[config.mk]
export PLATFORM = ihp-sg13g2
export DESIGN_NAME = spi_mem_ctrl
export DESIGN_NICKNAME = d
export VERILOG_FILES = /design/src/rtl/spi_mem_ctrl.sv
export SDC_FILE = /design/constraint.sdc
export NUM_CORES = 1
export LEC_CHECK = 0
export ABC_AREA = 1
export BUFFER_PORTS_ARGS = -buffer_cell sg13g2_buf_2
export CORE_AREA = 17 17 173 176
export DETAILED_ROUTE_END_ITERATION = 8
export DIE_AREA = 0 0 190 193
export GPL_ROUTABILITY_DRIVEN = 0
export PLACE_DENSITY = 0.74
export SYNTH_ARGS = -nofsm -noshare
export SYNTH_HDL_FRONTEND = slang
export SYNTH_SLANG_ARGS = --single-unit
[constraint.sdc]
create_clock -name clk -period 4.1 [get_ports clk]
set_clock_uncertainty 0.15 [all_clocks]
set_input_delay 0.41 -clock clk [delete_from_list [all_inputs] [get_ports clk]]
set_output_delay 0.41 -clock clk [all_outputs]
set_load 0.005 [all_outputs]
[src/rtl/spi_mem_ctrl.sv]
// Bus-to-SPI memory bridge: turns byte/half/word bus requests into SPI master
// transactions and keeps a sequential instruction-fetch session open between fetches.
module spi_mem_ctrl #(
  parameter logic [7:0] CMD_READ     = 8'h03,
  parameter logic [7:0] CMD_WRITE    = 8'h02,
  parameter logic [7:0] SESS_TIMEOUT = 8'd255
) (
  input  logic        clk,
  input  logic        rst_n,
  // A request transfers on any rising edge where req_valid && req_ready; the
  // fields are captured then, and req_valid may drop afterwards without effect.
  input  logic        req_valid,
  output logic        req_ready,
  input  logic        req_is_instr,
  input  logic        req_we,
  input  logic [1:0]  req_size,
  input  logic [23:0] req_addr,
  input  logic [31:0] req_wdata,
  output logic        rsp_valid,
  output logic [31:0] rsp_rdata,
  output logic        m_start,
  output logic        m_stop,
  output logic        m_cont_read,
  output logic        m_write_enable,
  output logic        m_is_instr,
  output logic [31:0] m_cmd_addr,
  output logic [5:0]  m_data_len,
  output logic [31:0] m_data_in,
  input  logic [31:0] m_data_out,
  input  logic        m_done,
  output logic [2:0]  dbg_state
);

  typedef enum logic [2:0] {IDLE, STOP, START, WAIT, RESP} state_t;

  state_t      state_q, state_d;
  logic        sess_open_q, sess_open_d;
  logic [23:0] sess_next_q, sess_next_d;
  logic [7:0]  tmo_cnt_q, tmo_cnt_d;
  logic        stop_only_q, stop_only_d;
  logic        cont_q, cont_d;
  logic        we_q, we_d;
  logic        instr_q, instr_d;
  logic [31:0] cmd_addr_q, cmd_addr_d;
  logic [5:0]  data_len_q, data_len_d;
  logic [31:0] data_in_q, data_in_d;
  logic [31:0] rdata_q, rdata_d;

  logic        timeout_fire;
  logic        accept;
  logic        is_write;
  logic [5:0]  req_len;
  logic [31:0] wr_fmt;
  logic [31:0] rd_fmt;

  // Request-side formatting: SPI shifts MSB first, the bus is little-endian.
  always_comb begin
    is_write = req_we && !req_is_instr;
    req_len  = 6'd32;
    wr_fmt   = {req_wdata[7:0], req_wdata[15:8], req_wdata[23:16], req_wdata[31:24]};
    if (!req_is_instr) begin
      case (req_size)
        2'd0: begin
          req_len = 6'd8;
          wr_fmt  = {req_wdata[7:0], 24'h0};
        end
        2'd1: begin
          req_len = 6'd16;
          wr_fmt  = {req_wdata[7:0], req_wdata[15:8], 16'h0};
        end
        default: ;
      endcase
    end
    if (!is_write) wr_fmt = 32'h0;
  end

  always_comb begin
    case (data_len_q)
      6'd8:    rd_fmt = {24'h0, m_data_out[7:0]};
      6'd16:   rd_fmt = {16'h0, m_data_out[7:0], m_data_out[15:8]};
      default: rd_fmt = {m_data_out[7:0], m_data_out[15:8], m_data_out[23:16], m_data_out[31:24]};
    endcase
    if (we_q) rd_fmt = 32'h0;
  end

  // An expired session closes before any request is looked at.
  assign timeout_fire = (state_q == IDLE) && sess_open_q && (tmo_cnt_q >= SESS_TIMEOUT);
  assign req_ready    = (state_q == IDLE) && !timeout_fire;
  assign accept       = req_valid && req_ready;

  always_comb begin
    state_d     = state_q;
    sess_open_d = sess_open_q;
    sess_next_d = sess_next_q;
    tmo_cnt_d   = tmo_cnt_q;
    stop_only_d = stop_only_q;
    cont_d      = 1'b0;
    we_d        = we_q;
    instr_d     = instr_q;
    cmd_addr_d  = cmd_addr_q;
    data_len_d  = data_len_q;
    data_in_d   = data_in_q;
    rdata_d     = rdata_q;
    case (state_q)
      IDLE: begin
        if (timeout_fire) begin
          state_d     = STOP;
          stop_only_d = 1'b1;
          sess_open_d = 1'b0;
          tmo_cnt_d   = 8'd0;
        end else if (accept) begin
          tmo_cnt_d  = 8'd0;
          we_d       = is_write;
          instr_d    = req_is_instr;
          cmd_addr_d = {(is_write ? CMD_WRITE : CMD_READ), req_addr};
          data_len_d = req_len;
          data_in_d  = wr_fmt;
          if (sess_open_q && req_is_instr && (req_addr == sess_next_q)) begin
            state_d = WAIT;
            cont_d  = 1'b1;
          end else if (sess_open_q) begin
            state_d     = STOP;
            stop_only_d = 1'b0;
            sess_open_d = 1'b0;
          end else begin
            state_d = START;
          end
        end else if (sess_open_q) begin
          tmo_cnt_d = tmo_cnt_q + 8'd1;
        end
      end
      STOP:  state_d = stop_only_q ? IDLE : START;
      START: state_d = WAIT;
      WAIT: begin
        if (m_done) begin
          state_d = RESP;
          rdata_d = rd_fmt;
          if (instr_q) begin
            sess_open_d = 1'b1;
            sess_next_d = cmd_addr_q[23:0] + 24'd4;
          end
        end
      end
      RESP:    state_d = IDLE;
      default: state_d = IDLE;
    endcase
  end

  always_ff @(posedge clk or negedge rst_n) begin
    if (!rst_n) begin
      state_q     <= IDLE;
      sess_open_q <= 1'b0;
      sess_next_q <= 24'h0;
      tmo_cnt_q   <= 8'd0;
      stop_only_q <= 1'b0;
      cont_q      <= 1'b0;
      we_q        <= 1'b0;
      instr_q     <= 1'b0;
      cmd_addr_q  <= 32'h0;
      data_len_q  <= 6'd0;
      data_in_q   <= 32'h0;
      rdata_q     <= 32'h0;
    end else begin
      state_q     <= state_d;
      sess_open_q <= sess_open_d;
      sess_next_q <= sess_next_d;
      tmo_cnt_q   <= tmo_cnt_d;
      stop_only_q <= stop_only_d;
      cont_q      <= cont_d;
      we_q        <= we_d;
      instr_q     <= instr_d;
      cmd_addr_q  <= cmd_addr_d;
      data_len_q  <= data_len_d;
      data_in_q   <= data_in_d;
      rdata_q     <= rdata_d;
    end
  end

  assign m_start        = (state_q == START);
  assign m_stop         = (state_q == STOP);
  assign m_cont_read    = cont_q;
  assign rsp_valid      = (state_q == RESP);
  assign rsp_rdata      = rdata_q;
  assign m_write_enable = we_q;
  assign m_is_instr     = instr_q;
  assign m_cmd_addr     = cmd_addr_q;
  assign m_data_len     = data_len_q;
  assign m_data_in      = data_in_q;
  assign dbg_state      = state_q;

endmodule

# Word-level counts from Yosys, hierarchy flattened
# Index checks and enable logic that the tools add are counted.
dict set report totals {
  ff_bits 142
  latch_bits 0
  ramBits 0
  rom_bits 0
  input_bits 96
  output_inout_bits 112
  wordCells 83
  memories 0
}
dict set report classes {
  n_addsub 2
  mul 0
  div 0
  order_cmp 1
  eq_ne 13
  shifts 0
  mux 32
  bitwise_logic 1
  reduce_logical 22
}
# operator n
set op_table {}
lappend op_table {{32-bit two-way mux} 2}
lappend op_table {{32-bit case mux with 2 select lines} 1}
lappend op_table {{24-bit case mux with 2 select lines} 1}
lappend op_table {{24-bit by 3-bit adder with 24-bit output (second input constant)} 1}
lappend op_table {{24-bit == test} 1}
lappend op_table {{24-bit two-way mux} 1}
lappend op_table {{8-bit two-way mux} 3}
lappend op_table {{1-bit two-way mux} 14}
lappend op_table {{3-bit case mux with 4 select lines} 1}
lappend op_table {{6-bit case mux with 2 select lines} 1}
lappend op_table {{3-bit two-way mux} 3}
lappend op_table {{8-bit by 1-bit adder with 8-bit output (second input constant)} 1}
lappend op_table {{8-bit greater-or-equal comparator (second input constant)} 1}
lappend op_table {{1-bit logical AND} 7}
lappend op_table {{3-bit by 2-bit == test with 1-bit output (second input constant)} 2}
lappend op_table {{6-bit by 4-bit == test with 1-bit output (second input constant)} 1}
lappend op_table {{6-bit by 5-bit == test with 1-bit output (second input constant)} 1}
lappend op_table {{2-bit two-way mux} 3}
lappend op_table {{6-bit two-way mux} 1}
lappend op_table {{2-bit != test (second input constant)} 3}
lappend op_table {{3-bit != test (second input constant)} 2}
lappend op_table {{2-bit AND reduction} 3}
lappend op_table {{3-bit AND reduction} 2}
lappend op_table {{2-bit nonzero test} 3}
lappend op_table {{11 further kinds} 12}

# Logic depth before layout (Yosys ltp)
# Gate-level depths: netlist of the first run.
dict set report logic_depth {
  word_depth 9
  ltp_mapped 22
  depth_no_buf 20
}

# Least setup slack after synthesis of the first run
# No wires, ideal clock.
dict set report synth_path {
  path_kind {flip-flop to flip-flop}
  from {register state_q[0] (netlist: dbg_state[0])}
  to {register sess_next_q[22]}
  setup_ps 127
  t_arrival_ps 1804
  required_time_ps 3823
  slack_ps 2019
  stages_incl_launch_ff 22
  path_buffers 3
  synth_period_minus_slack_ps 2081
  path_cell_list {dfrbpq_1 > nor3_2 > nand2_1 > nor2_2 > and2_1 > nand2_1 > inv_1 > nand2_1 > nor2b_2 > nand2_1 > nand2_1 > inv_2 > a21oi_2 > inv_1 > nor2_1 > buf_8 > inv_4 > nor2_1 > buf_4 > buf_8 > nand3_1 > o21ai_1}
}
dict set report synth_via {
  elab_chain_len 2
}
# element line_no
set synth_lines {}
lappend synth_lines {{start, declared} 36} ;# state_t state_q, state_d;
lappend synth_lines {{start signal, assigned} 164} ;# state_q <= state_d;
lappend synth_lines {{3-bit by 2-bit == test with 1-bit output} 104} ;# case (state_q)
lappend synth_lines {{3-bit AND reduction (no source line)} --}
lappend synth_lines {{end signal, assigned} 166} ;# sess_next_q <= sess_next_d;
lappend synth_lines {{end, declared} 38} ;# logic [23:0] sess_next_q, sess_next_d;
# Every way passes these cells.
# A chain may end at the register's enable or synchronous reset.

# Worst setup path in the final report of the first run
# Same ends and word-level chain as after synthesis.

==> results of run 1 <==
==> cell usage after synthesis <==
| master | instances | area [um2] |
|---|---|---|
| dfrbpq_1 | 133 | 6520 |
| inv_1 | 123 | 670 |
| o21ai_1 | 95 | 862 |
| nand2_1 | 86 | 624 |
| nor2_1 | 46 | 334 |
| nand3_1 | 29 | 263 |
| buf_1 | 25 | 181 |
| a21oi_1 | 24 | 218 |
| a22oi_1 | 23 | 250 |
| nor3_1 | 19 | 172 |
| nand2b_1 | 11 | 99.8 |
| nor2b_1 | 10 | 90.7 |
| a221oi_1 | 8 | 116 |
| nand4_1 | 8 | 87.1 |
| xnor2_1 | 6 | 87.1 |
| nor3_2 | 5 | 81.6 |
| a21o_1 | 4 | 50.8 |
| buf_4 | 4 | 58.1 |
| buf_8 | 4 | 94.3 |
| xor2_1 | 4 | 58.1 |
| mux2_1 | 3 | 54.4 |
| nor2_2 | 3 | 32.7 |
| nor4_1 | 3 | 32.7 |
| and2_1 | 2 | 18.1 |
| and3_1 | 2 | 25.4 |
| inv_2 | 2 | 14.5 |
| inv_4 | 2 | 21.8 |
| nand2_2 | 2 | 21.8 |
| a21oi_2 | 1 | 14.5 |
| buf_2 | 1 | 9.07 |
| mux2_2 | 1 | 20.0 |
| nor2b_2 | 1 | 12.7 |
| or2_1 | 1 | 9.07 |
| or2_2 | 1 | 10.9 |
| tielo | 1 | 7.26 |
==> tightest hold or removal path, cell delays in order <==
cell and delay, ns:
buf_2 0.06, nand2_1 0.04, o21ai_1 0.04
==> sequential cells by signal, indices dropped and copies added (netlist names) <==
register,count
m_is_instr,1
dbg_state,3
m_data_len,3
stop_only_q,1
sess_next_q,24
m_cmd_addr,26
m_write_enable,1
sess_open_q,1
m_cont_read,1
tmo_cnt_q,8
m_data_in,32
rsp_rdata,32
==> how the worst max path moves through the flow <==
stage | start | endpoint | slack [ns] | cells past startpoint
after floorplan | dbg_state[0]$_DFFE_PN0P_ | sess_next_q[22]$_DFFE_PN0P_ | 2.02 | 21
after global placement | dbg_state[0]$_DFFE_PN0P_ | sess_next_q[22]$_DFFE_PN0P_ | 1.28 | 21
after detailed placement | dbg_state[0]$_DFFE_PN0P_ | sess_next_q[19]$_DFFE_PN0P_ | 1.17 | 21
after CTS | dbg_state[0]$_DFFE_PN0P_ | sess_next_q[19]$_DFFE_PN0P_ | 1.15 | 21
after global routing | dbg_state[0]$_DFFE_PN0P_ | sess_next_q[19]$_DFFE_PN0P_ | 0.86 | 21
final | dbg_state[0]$_DFFE_PN0P_ | sess_next_q[22]$_DFFE_PN0P_ | 1.16 | 21
==> layer usage <==
metal	track usage (%)	vias up
Metal2	22.3	2419
Metal1	-	2904
Metal3	15.1	83
Metal4	0.223	0
Metal5	0	-
==> power by group <==
| part | switching [W] | internal (W) |
|---|---|---|
| combinational | 0.000648 | 0.000549 |
| sequential | 0.000217 | 0.00252 |
| clock | 0.000476 | 0.00116 |
| total | 0.00134 | 0.00422 |
==> cell type report <==
cell class | count | area [um2]
clock buffer | 49 | 1500
clock inverter | 5 | 27.2
fill | 1301 | 9440
inverter | 127 | 706
multi-input combinational | 398 | 3650
sequential | 133 | 6520
tie | 9 | 65.3
timing repair buffer | 253 | 2200
==> cells by family (layout without fill, tap and decap cells) <==
family	Yosys count	in the layout	synth area share (%)
AO/OA/AOI/OAI	155	155	13.5
XOR/XNOR	10	10	1.29
buffers and inverters	161	434	9.35
flip-flops	133	133	58.1
multiplexers	4	4	0.663
other	1	9	0.0647
AND/OR/NAND/NOR	229	229	17.1
==> per-stage QoR <==
step,power [W],area (um2)
2_1_floorplan,0.00337,11300
3_3_place_gp,0.00393,13100
3_5_place_dp,0.00395,13100
4_1_cts,0.00560,14700
5_1_grt,0.00584,14700
6_report,0.00556,14700
==> run_results.csv, run 1 <==
group,metric,value,unit
drt,num_vias,5406,
cts,clk_pin_slew,0.03,ns
timing,rsz0062_at_grt,"no",
cells_and_area,fin_util,60.8,%
critical_path,critPathBufInv,7,
die,fp-row-count,41,
cts,cts_buffers,49,
drt,wl_metal4,516,um
placed_design,hpwl,20300,um
global_routing,grt_pass1_vias,5770,
global_routing,grt_overflow,0,
timing,setup_viol,0,
die,initial_core_util,46.5,%
drt,drtIter0Drc,265,
global_routing,grt_usage,9.17,%
synthesis,netlist_area,11200,um2
synthesis,yosysWarnings,1,
global_routing,grt_pass1_wl,38100,um
timing,finalCriticalPeriod,2.94,ns
critical_path,regToRegStartpoint,"dbg_state[0]$_DFFE_PN0P_",
power_and_ir_drop,powerDensity,380,nW/um2
timing,fmax,0.340,GHz
job,maxCapViolCount,0,
drt,drc,0,
cts,tritoncts,"done",
cts,holdBufCountCts,0,
critical_path,slowest_delay,0.27,ns
synthesis,avgSynthCellArea,16.2,um2
placed_design,pre_cts_ws,1.17,ns
die,core,24100,um2
synthesis,ys_types,35,
die,die_x,190,um
drt,wl_per_cell,25.9,um
placed_design,portBuffers,198,
drt,top_layer,"Metal4",
cells_and_area,syn_to_final_growth,30.7,%
cells_and_area,final_cell_mix,"buf_2 (198), dfrbpq_1 (133), inv_1 (128), o21ai_1 (95), nand2_1 (86)",
min_path,whs_endpoint,"m_data_in[23]$_DFFE_PN0P_",
critical_path,cp_max_fo,8,
power_and_ir_drop,leakagePower,685,nW
drt,first_pass_iters,4,
cts,clockBufferDepth,3,
drt,metal3_length,11400,um
synthesis,syn_inst,693,
cells_and_area,num_antenna_cells,0,
timing,worst_pin_slew,0.508,ns
critical_path,reg2reg_to,"sess_next_q[22]$_DFFE_PN0P_",
min_path,min-delay-start,"req_wdata[15]",
min_path,hp-class,"input pin to register",
critical_path,cp_top_family,"simple AND/OR/NAND/NOR gates",
cells_and_area,nets,1067,
critical_path,required,4.18,ns
timing,finalSetupTns,0,ns
drt,drtAntennaViolNets,0,
timing,slew_headroom,79.8,%
outcome,failed_checks,"fanout limit",
critical_path,crit_chain,"nor3_2, nand2_1, nor2_2, and2_1, nand2_1, inv_1, nand2_1, nor2b_2, nand2_1, nand2_1, inv_2, a21oi_2, inv_1, nor2_1, inv_4, nor2_1, buf_1, buf_1, buf_1, nand3_1, o21ai_1",
cts,htreeDepth,5,
critical_path,r2r_slack,1.16,ns
placed_design,dpl.cell_count,920,
timing,drv_fanout,1,
cts,post-cts-setup-buffers,0,
outcome,outcome,"complete, but fails checks",
cells_and_area,drive_gt1_share,27.2,%
critical_path,r2r_cells,21,
critical_path,crit_arrival,3.02,ns
die,die_h,193,um
drt,metal2_length,13300,um
timing,slew_viol_final,0,
synthesis,synth_seq_cells,133,
drt,drt-vias-per-instance,5.55,
critical_path,start_kind,"register",
timing,hold_viol,0,
critical_path,endpoint_kind,"register",
timing,fin_crit_sh,71.7,%
min_path,hold_depth,3,
synthesis,seq_area_frac_synth,58.1,%
cts,clock_latency,0.36,ns
cts,clock-root-buffer,"buf_8",
cells_and_area,final_common_cell,"buf_2",
global_routing,grt_max_degree,17,
drt,wirelength,25200,um
cells_and_area,layout.cells.non_filler,974,
critical_path,crit_path_top_delay_cell,"nor2_1",
timing,setup_ws,1.16,ns
cts,clock-sinks,133,
power_and_ir_drop,ir_drop,0.00508,V
timing,holdWs,0.0616,ns
die,die_area,36700,um2
die,tapCellCount,0,
critical_path,crit_path_frequent_cell,"nand2_1",
critical_path,path_class,"register to register",
die,pin_count,208,
global_routing,antenna_found_initial,0,
cts,cts_resized,0,
(Power assumes the default switching activity.)
==> inputs of run 2 (changes only) <==
Settings changed: PLACE_DENSITY 0.74 to 0.77.
Clock period 4.1 ns to 2.6 ns, I/O delays scaled along.
==> run_results.csv, run 2 (synthesis gave the netlist of run 1 again) <==
group,metric,value,unit
power_and_ir_drop,p_comb_share,23.2,%
timing,setup_viol,0,
timing,finalCriticalPeriod,2.33,ns
cts,clockBufferDepth,3,
timing,fmax,0.430,GHz
cts,clock-root-buffer,"buf_8",
critical_path,endpoint_kind,"register",
cells_and_area,nets,1173,
drt,wl_per_cell,27.6,um
cells_and_area,final_cell_mix,"buf_2 (202), dfrbpq_1 (133), inv_1 (128), o21ai_1 (95), dlygate4sd3_1 (95)",
die,tapCellCount,0,
power_and_ir_drop,switching_power,0.00225,W
power_and_ir_drop,power.share.sequential,48.1,%
power_and_ir_drop,ir_drop,0.00366,V
die,core,24100,um2
global_routing,grt_pass1_vias,6244,
timing,rsz0062_at_grt,"no",
cts,clock-sinks,133,
timing,finalSetupTns,0,ns
global_routing,grt_overflow,0,
outcome,outcome,"complete, but fails checks",
min_path,hp-class,"input pin to register",
drt,drtAntennaViolNets,0,
timing,drv_fanout,1,
die,fp-row-count,41,
timing,slew_headroom,76.3,%
global_routing,grt_pass1_wl,44600,um
die,die_area,36700,um2
cts,clk_pin_slew,0.02,ns
job,maxCapViolCount,0,
power_and_ir_drop,leakagePower,638,nW
critical_path,crit_arrival,2.41,ns
cells_and_area,num_antenna_cells,0,
global_routing,grt_max_degree,17,
cells_and_area,fill_cells,1077,
power_and_ir_drop,p_sw_share,24.9,%
cells_and_area,ff_latch_area,6520,um2
cells_and_area,syn_to_final_growth,45.7,%
cts,htreeDepth,5,
timing,hold_viol,0,
placed_design,dpl.cell_count,930,
global_routing,antenna_found_initial,0,
placed_design,portBuffers,198,
critical_path,path_class,"register to register",
timing,slew_viol_final,0,
drt,drc,0,
drt,drtIter0Drc,436,
cts,cts_buffers,49,
die,die_x,190,um
power_and_ir_drop,powerDensity,552,nW/um2
timing,worst_pin_slew,0.594,ns
global_routing,grt_usage,10.9,%
die,die_h,193,um
cells_and_area,final_common_cell,"buf_2",
cts,clock_latency,0.37,ns
cells_and_area,drive_gt1_share,25.6,%
critical_path,required,2.69,ns
placed_design,hpwl,21100,um
power_and_ir_drop,pwr-share-clk,28.7,%
drt,num_vias,6203,
die,pin_count,208,
cts,tritoncts,"done",
placed_design,placed_area,13200,um2
timing,fin_crit_sh,89.4,%
critical_path,cp_max_fo,8,
power_and_ir_drop,p_total,0.00901,W
cells_and_area,layout.cells.non_filler,1080,
drt,drt-vias-per-instance,5.74,
outcome,failed_checks,"fanout limit",
die,initial_core_util,46.5,%
power_and_ir_drop,internal_power,0.00677,W
drt,wirelength,29800,um
timing,holdWs,0.0194,ns
drt,first_pass_iters,5,
cells_and_area,fin_area,16300,um2
cells_and_area,multiInputGateArea,3670,um2
critical_path,start_kind,"register",
==> run 2: final cells by class <==
type	count	share of cell area, %
flip-flops and latches	133	39.9
repair buffers	359	23.6
multi-input cells	398	22.4
clock buffers	49	9.20
inverters	127	4.32
tie cells	9	0.400
clock inverters	5	0.167
==> run 2: critical path: stages, from the launching register on <==
cell and delay [ns]:
dfrbpq_1 0.22, nor3_2 0.13, nand2_2 0.08, nor2_2 0.08, and2_1 0.12, nand2_1 0.05
inv_1 0.05, nand2_1 0.08, nor2b_2 0.09, nand2_2 0.08, nand2_2 0.06, inv_2 0.06
a21oi_2 0.09, inv_1 0.07, nor2_2 0.13, inv_4 0.07, nor2_1 0.10, buf_8 0.11
buf_1 0.12, buf_2 0.14, nor2_1 0.05, a21oi_1 0.08
==> run 2: per-layer routing <==
metal   vias up  track usage [%]  routed length, um
Metal5        -                0                 72
Metal1     3114                -                  -
Metal3      232             15.3              11700
Metal2     2851             28.8              16200
Metal4        6             1.16               1840
==> run 2: power by group through the flow <==
stage	clock, W	combinational [W]	sequential (W)
6_report	0.00258	0.00209	0.00434
5_1_grt	0.00271	0.00233	0.00440
4_1_cts	0.00259	0.00204	0.00433
3_5_place_dp	0	0.00195	0.00434
3_3_place_gp	0	0.00190	0.00432
2_1_floorplan	0	0.00104	0.00427
==> run 2: what timing repair did <==
item / in CTS / in global routing
endpoints found under the setup margin: 0 / 44
endpoints found under the hold margin: 97 / 1
hold buffers: 94 / 1
resized for setup: 0 / 6
setup buffers: 0 / 1
==> run 2: final timing paths <==
| check | start | to | slack (ns) | cells after the start |
|---|---|---|---|---|
| min in group asynchronous | rst_n | m_cmd_addr[3]$_DFFE_PN0P_ | 0.34 | 2 |
| max in group asynchronous | rst_n | rsp_rdata[23]$_DFFE_PN0P_ | 1.19 | 5 |
| max | dbg_state[0]$_DFFE_PN0P_ | sess_next_q[19]$_DFFE_PN0P_ | 0.27 | 21 |
| min | req_valid | m_cont_read$_DFF_PN0_ | 0.02 | 3 |
| max reg2reg | dbg_state[0]$_DFFE_PN0P_ | sess_next_q[19]$_DFFE_PN0P_ | 0.27 | 21 |
| min reg2reg | m_cmd_addr[25]$_DFFE_PN0P_ | m_cmd_addr[25]$_DFFE_PN0P_ | 0.13 | 1 |
==> run 2: metrics by stage <==
stage / utilization, % / setup slack [ns]
2_1_floorplan: - / 0.519
3_3_place_gp: 54.9 / 0.164
3_5_place_dp: 54.9 / 0.0463
4_1_cts: 67.6 / 0.0189
5_1_grt: 67.8 / 0.0113
6_report: 67.8 / 0.275
==> inputs of run 3 (changes only) <==
--- a/config.mk
+++ b/config.mk
@@ -9,5 +9,5 @@
 export BUFFER_PORTS_ARGS = -buffer_cell sg13g2_buf_2
-export CORE_AREA = 17 17 173 176
+export CORE_AREA = 18 18 174 177
 export DETAILED_ROUTE_END_ITERATION = 8
-export DIE_AREA = 0 0 190 193
+export DIE_AREA = 0 0 192 195
 export GPL_ROUTABILITY_DRIVEN = 0
--- a/constraint.sdc
+++ b/constraint.sdc
@@ -4,2 +4,2 @@
 set_output_delay 0.26 -clock clk [all_outputs]
-set_load 0.005 [all_outputs]
+set_load 0.1 [all_outputs]
==> run_results.csv, run 3 (synthesis gave the netlist of run 1 again) <==
group,metric,value,unit
timing,holdWs,0.0303,ns
global_routing,grt_pass1_vias,6100,
cells_and_area,layout.cells.non_filler,1074,
cells_and_area,final_common_cell,"buf_2",
cells_and_area,num_antenna_cells,0,
cts,clock_latency,0.36,ns
critical_path,cp_max_fo,8,
timing,worst_pin_slew,0.580,ns
die,initial_core_util,46.5,%
die,pin_count,208,
cells_and_area,fin_util,67.3,%
cts,htreeDepth,5,
critical_path,crit_path_frequent_cell,"nand2_1",
placed_design,portBuffers,198,
cts,cts_buffers,49,
global_routing,grt_max_degree,17,
power_and_ir_drop,leakagePower,638,nW
critical_path,endpoint_kind,"register",
timing,finalSetupTns,0,ns
timing,drv_fanout,1,
cts,clock-root-buffer,"buf_8",
outcome,outcome,"complete, but fails checks",
outcome,failed_checks,"fanout limit",
critical_path,required,2.68,ns
drt,drtAntennaViolNets,0,
timing,setup_viol,0,
critical_path,reg2reg_to,"rsp_rdata[12]$_DFFE_PN0P_",
placed_design,dpl.cell_count,929,
drt,wl_metal4,1570,um
cts,clockBufferDepth,3,
power_and_ir_drop,ir_drop,0.0237,V
cells_and_area,nets,1167,
die,die_h,195,um
drt,drtIter0Drc,446,
cells_and_area,drive_gt1_share,25.6,%
critical_path,path_class,"register to register",
min_path,whs_endpoint,"rsp_rdata[5]$_DFFE_PN0P_",
die,fp-row-count,41,
global_routing,grt_pass1_wl,43400,um
min_path,min-delay-start,"m_data_out[29]",
cells_and_area,syn_to_final_growth,44.7,%
cts,clk_pin_slew,0.02,ns
cts,tritoncts,"done",
critical_path,r2r_slack,0.25,ns
timing,fmax,0.425,GHz
min_path,hp-class,"input pin to register",
global_routing,grt_overflow,0,
critical_path,r2r_cells,19,
drt,wirelength,28900,um
drt,first_pass_iters,4,
placed_design,hpwl,20800,um
die,tapCellCount,0,
critical_path,crit_chain,"nor3_2, nand2_2, nor2_2, and2_1, nand2_1, inv_1, nand2_1, nor2b_2, nand2_1, nand2_1, inv_2, a21oi_2, inv_1, nor2_2, nand2_2, buf_2, nor2_2, a22oi_1, o21ai_1",
cells_and_area,fin_area,16200,um2
drt,metal3_length,11600,um
placed_design,placed_area,13200,um2
global_routing,grt_usage,10.3,%
critical_path,slowest_delay,0.21,ns
power_and_ir_drop,powerDensity,694,nW/um2
critical_path,regToRegStartpoint,"dbg_state[2]$_DFFE_PN0P_",
drt,num_vias,6079,
drt,drt-vias-per-instance,5.66,
cells_and_area,final_cell_mix,"buf_2 (204), dfrbpq_1 (133), inv_1 (128), o21ai_1 (95), dlygate4sd3_1 (90)",
drt,metal2_length,15800,um
timing,rsz0062_at_grt,"no",
die,core,24100,um2
critical_path,crit_arrival,2.43,ns
job,maxCapViolCount,0,
cts,clock-sinks,133,
timing,finalCriticalPeriod,2.35,ns
critical_path,start_kind,"register",
min_path,hold_depth,3,
timing,slew_viol_final,0,
timing,hold_viol,0,
die,die_x,192,um
die,die_area,37400,um2
timing,slew_headroom,76.9,%
drt,drc,0,
drt,wl_per_cell,26.9,um
timing,fin_crit_sh,90.5,%
critical_path,crit_path_top_delay_cell,"dfrbpq_1",
global_routing,antenna_found_initial,0,
run 3: critical path, delay by kind of cell, from the launching register on:
family                 cells  cell delay, ns
AO/OA/AOI/OAI              3            0.29
buffers and inverters      4            0.36
flip-flops                 1            0.21
AND/OR/NAND/NOR           12            1.23
run 3: area by class of cell:
| class | instances | area (um2) |
|---|---|---|
| Fill cell | 1105 | 7870 |
| Sequential cell | 133 | 6520 |
| Timing Repair Buffer | 353 | 3760 |
| Multi-Input combinational cell | 398 | 3660 |
| Clock buffer | 49 | 1500 |
| Inverter | 127 | 706 |
| Tie cell | 9 | 65.3 |
| Clock inverter | 5 | 27.2 |
run 3: layer usage:
metal,vias to the layer above,share of wire (%),GRT usage [%]
Metal3,197,40,14.6
Metal2,2778,55,27.0
Metal4,0,5.4,0.837
Metal1,3104,-,-
Metal5,-,0,0
run 3: how the worst max path moves through the flow:
stage	from	endpoint	cells past startpoint	slack, ns
2_1_floorplan	dbg_state[0]$_DFFE_PN0P_	sess_next_q[22]$_DFFE_PN0P_	21	0.07
3_3_place_gp	dbg_state[0]$_DFFE_PN0P_	rsp_rdata[13]$_DFFE_PN0P_	19	0.18
3_5_place_dp	dbg_state[0]$_DFFE_PN0P_	rsp_rdata[8]$_DFFE_PN0P_	19	0.04
4_1_cts	dbg_state[0]$_DFFE_PN0P_	rsp_rdata[8]$_DFFE_PN0P_	19	0.09
5_1_grt	dbg_state[2]$_DFFE_PN0P_	rsp_rdata[12]$_DFFE_PN0P_	19	0.007
6_report	dbg_state[2]$_DFFE_PN0P_	rsp_rdata[12]$_DFFE_PN0P_	19	0.25
run 3: metrics by stage:
stage          total power [W]  setup slack, ns
3_3_place_gp           0.00851            0.182
3_5_place_dp           0.00857           0.0408
2_1_floorplan          0.00760           0.0701
5_1_grt                 0.0117          0.00722
6_report                0.0113            0.248
4_1_cts                 0.0112           0.0870
run 3: repair_timing:
action	in CTS	in global routing
setup buffers	0	1
setup endpoints to repair	1	45
gates resized for setup	1	5
hold endpoints to repair	91	0
hold buffers	90	0
pin swaps	0	2
run 3: power breakdown:
part           total (W)  internal [W]  switching [W]
logic            0.00436      0.000986        0.00337
clock network    0.00257       0.00183       0.000741
registers        0.00434       0.00397       0.000367
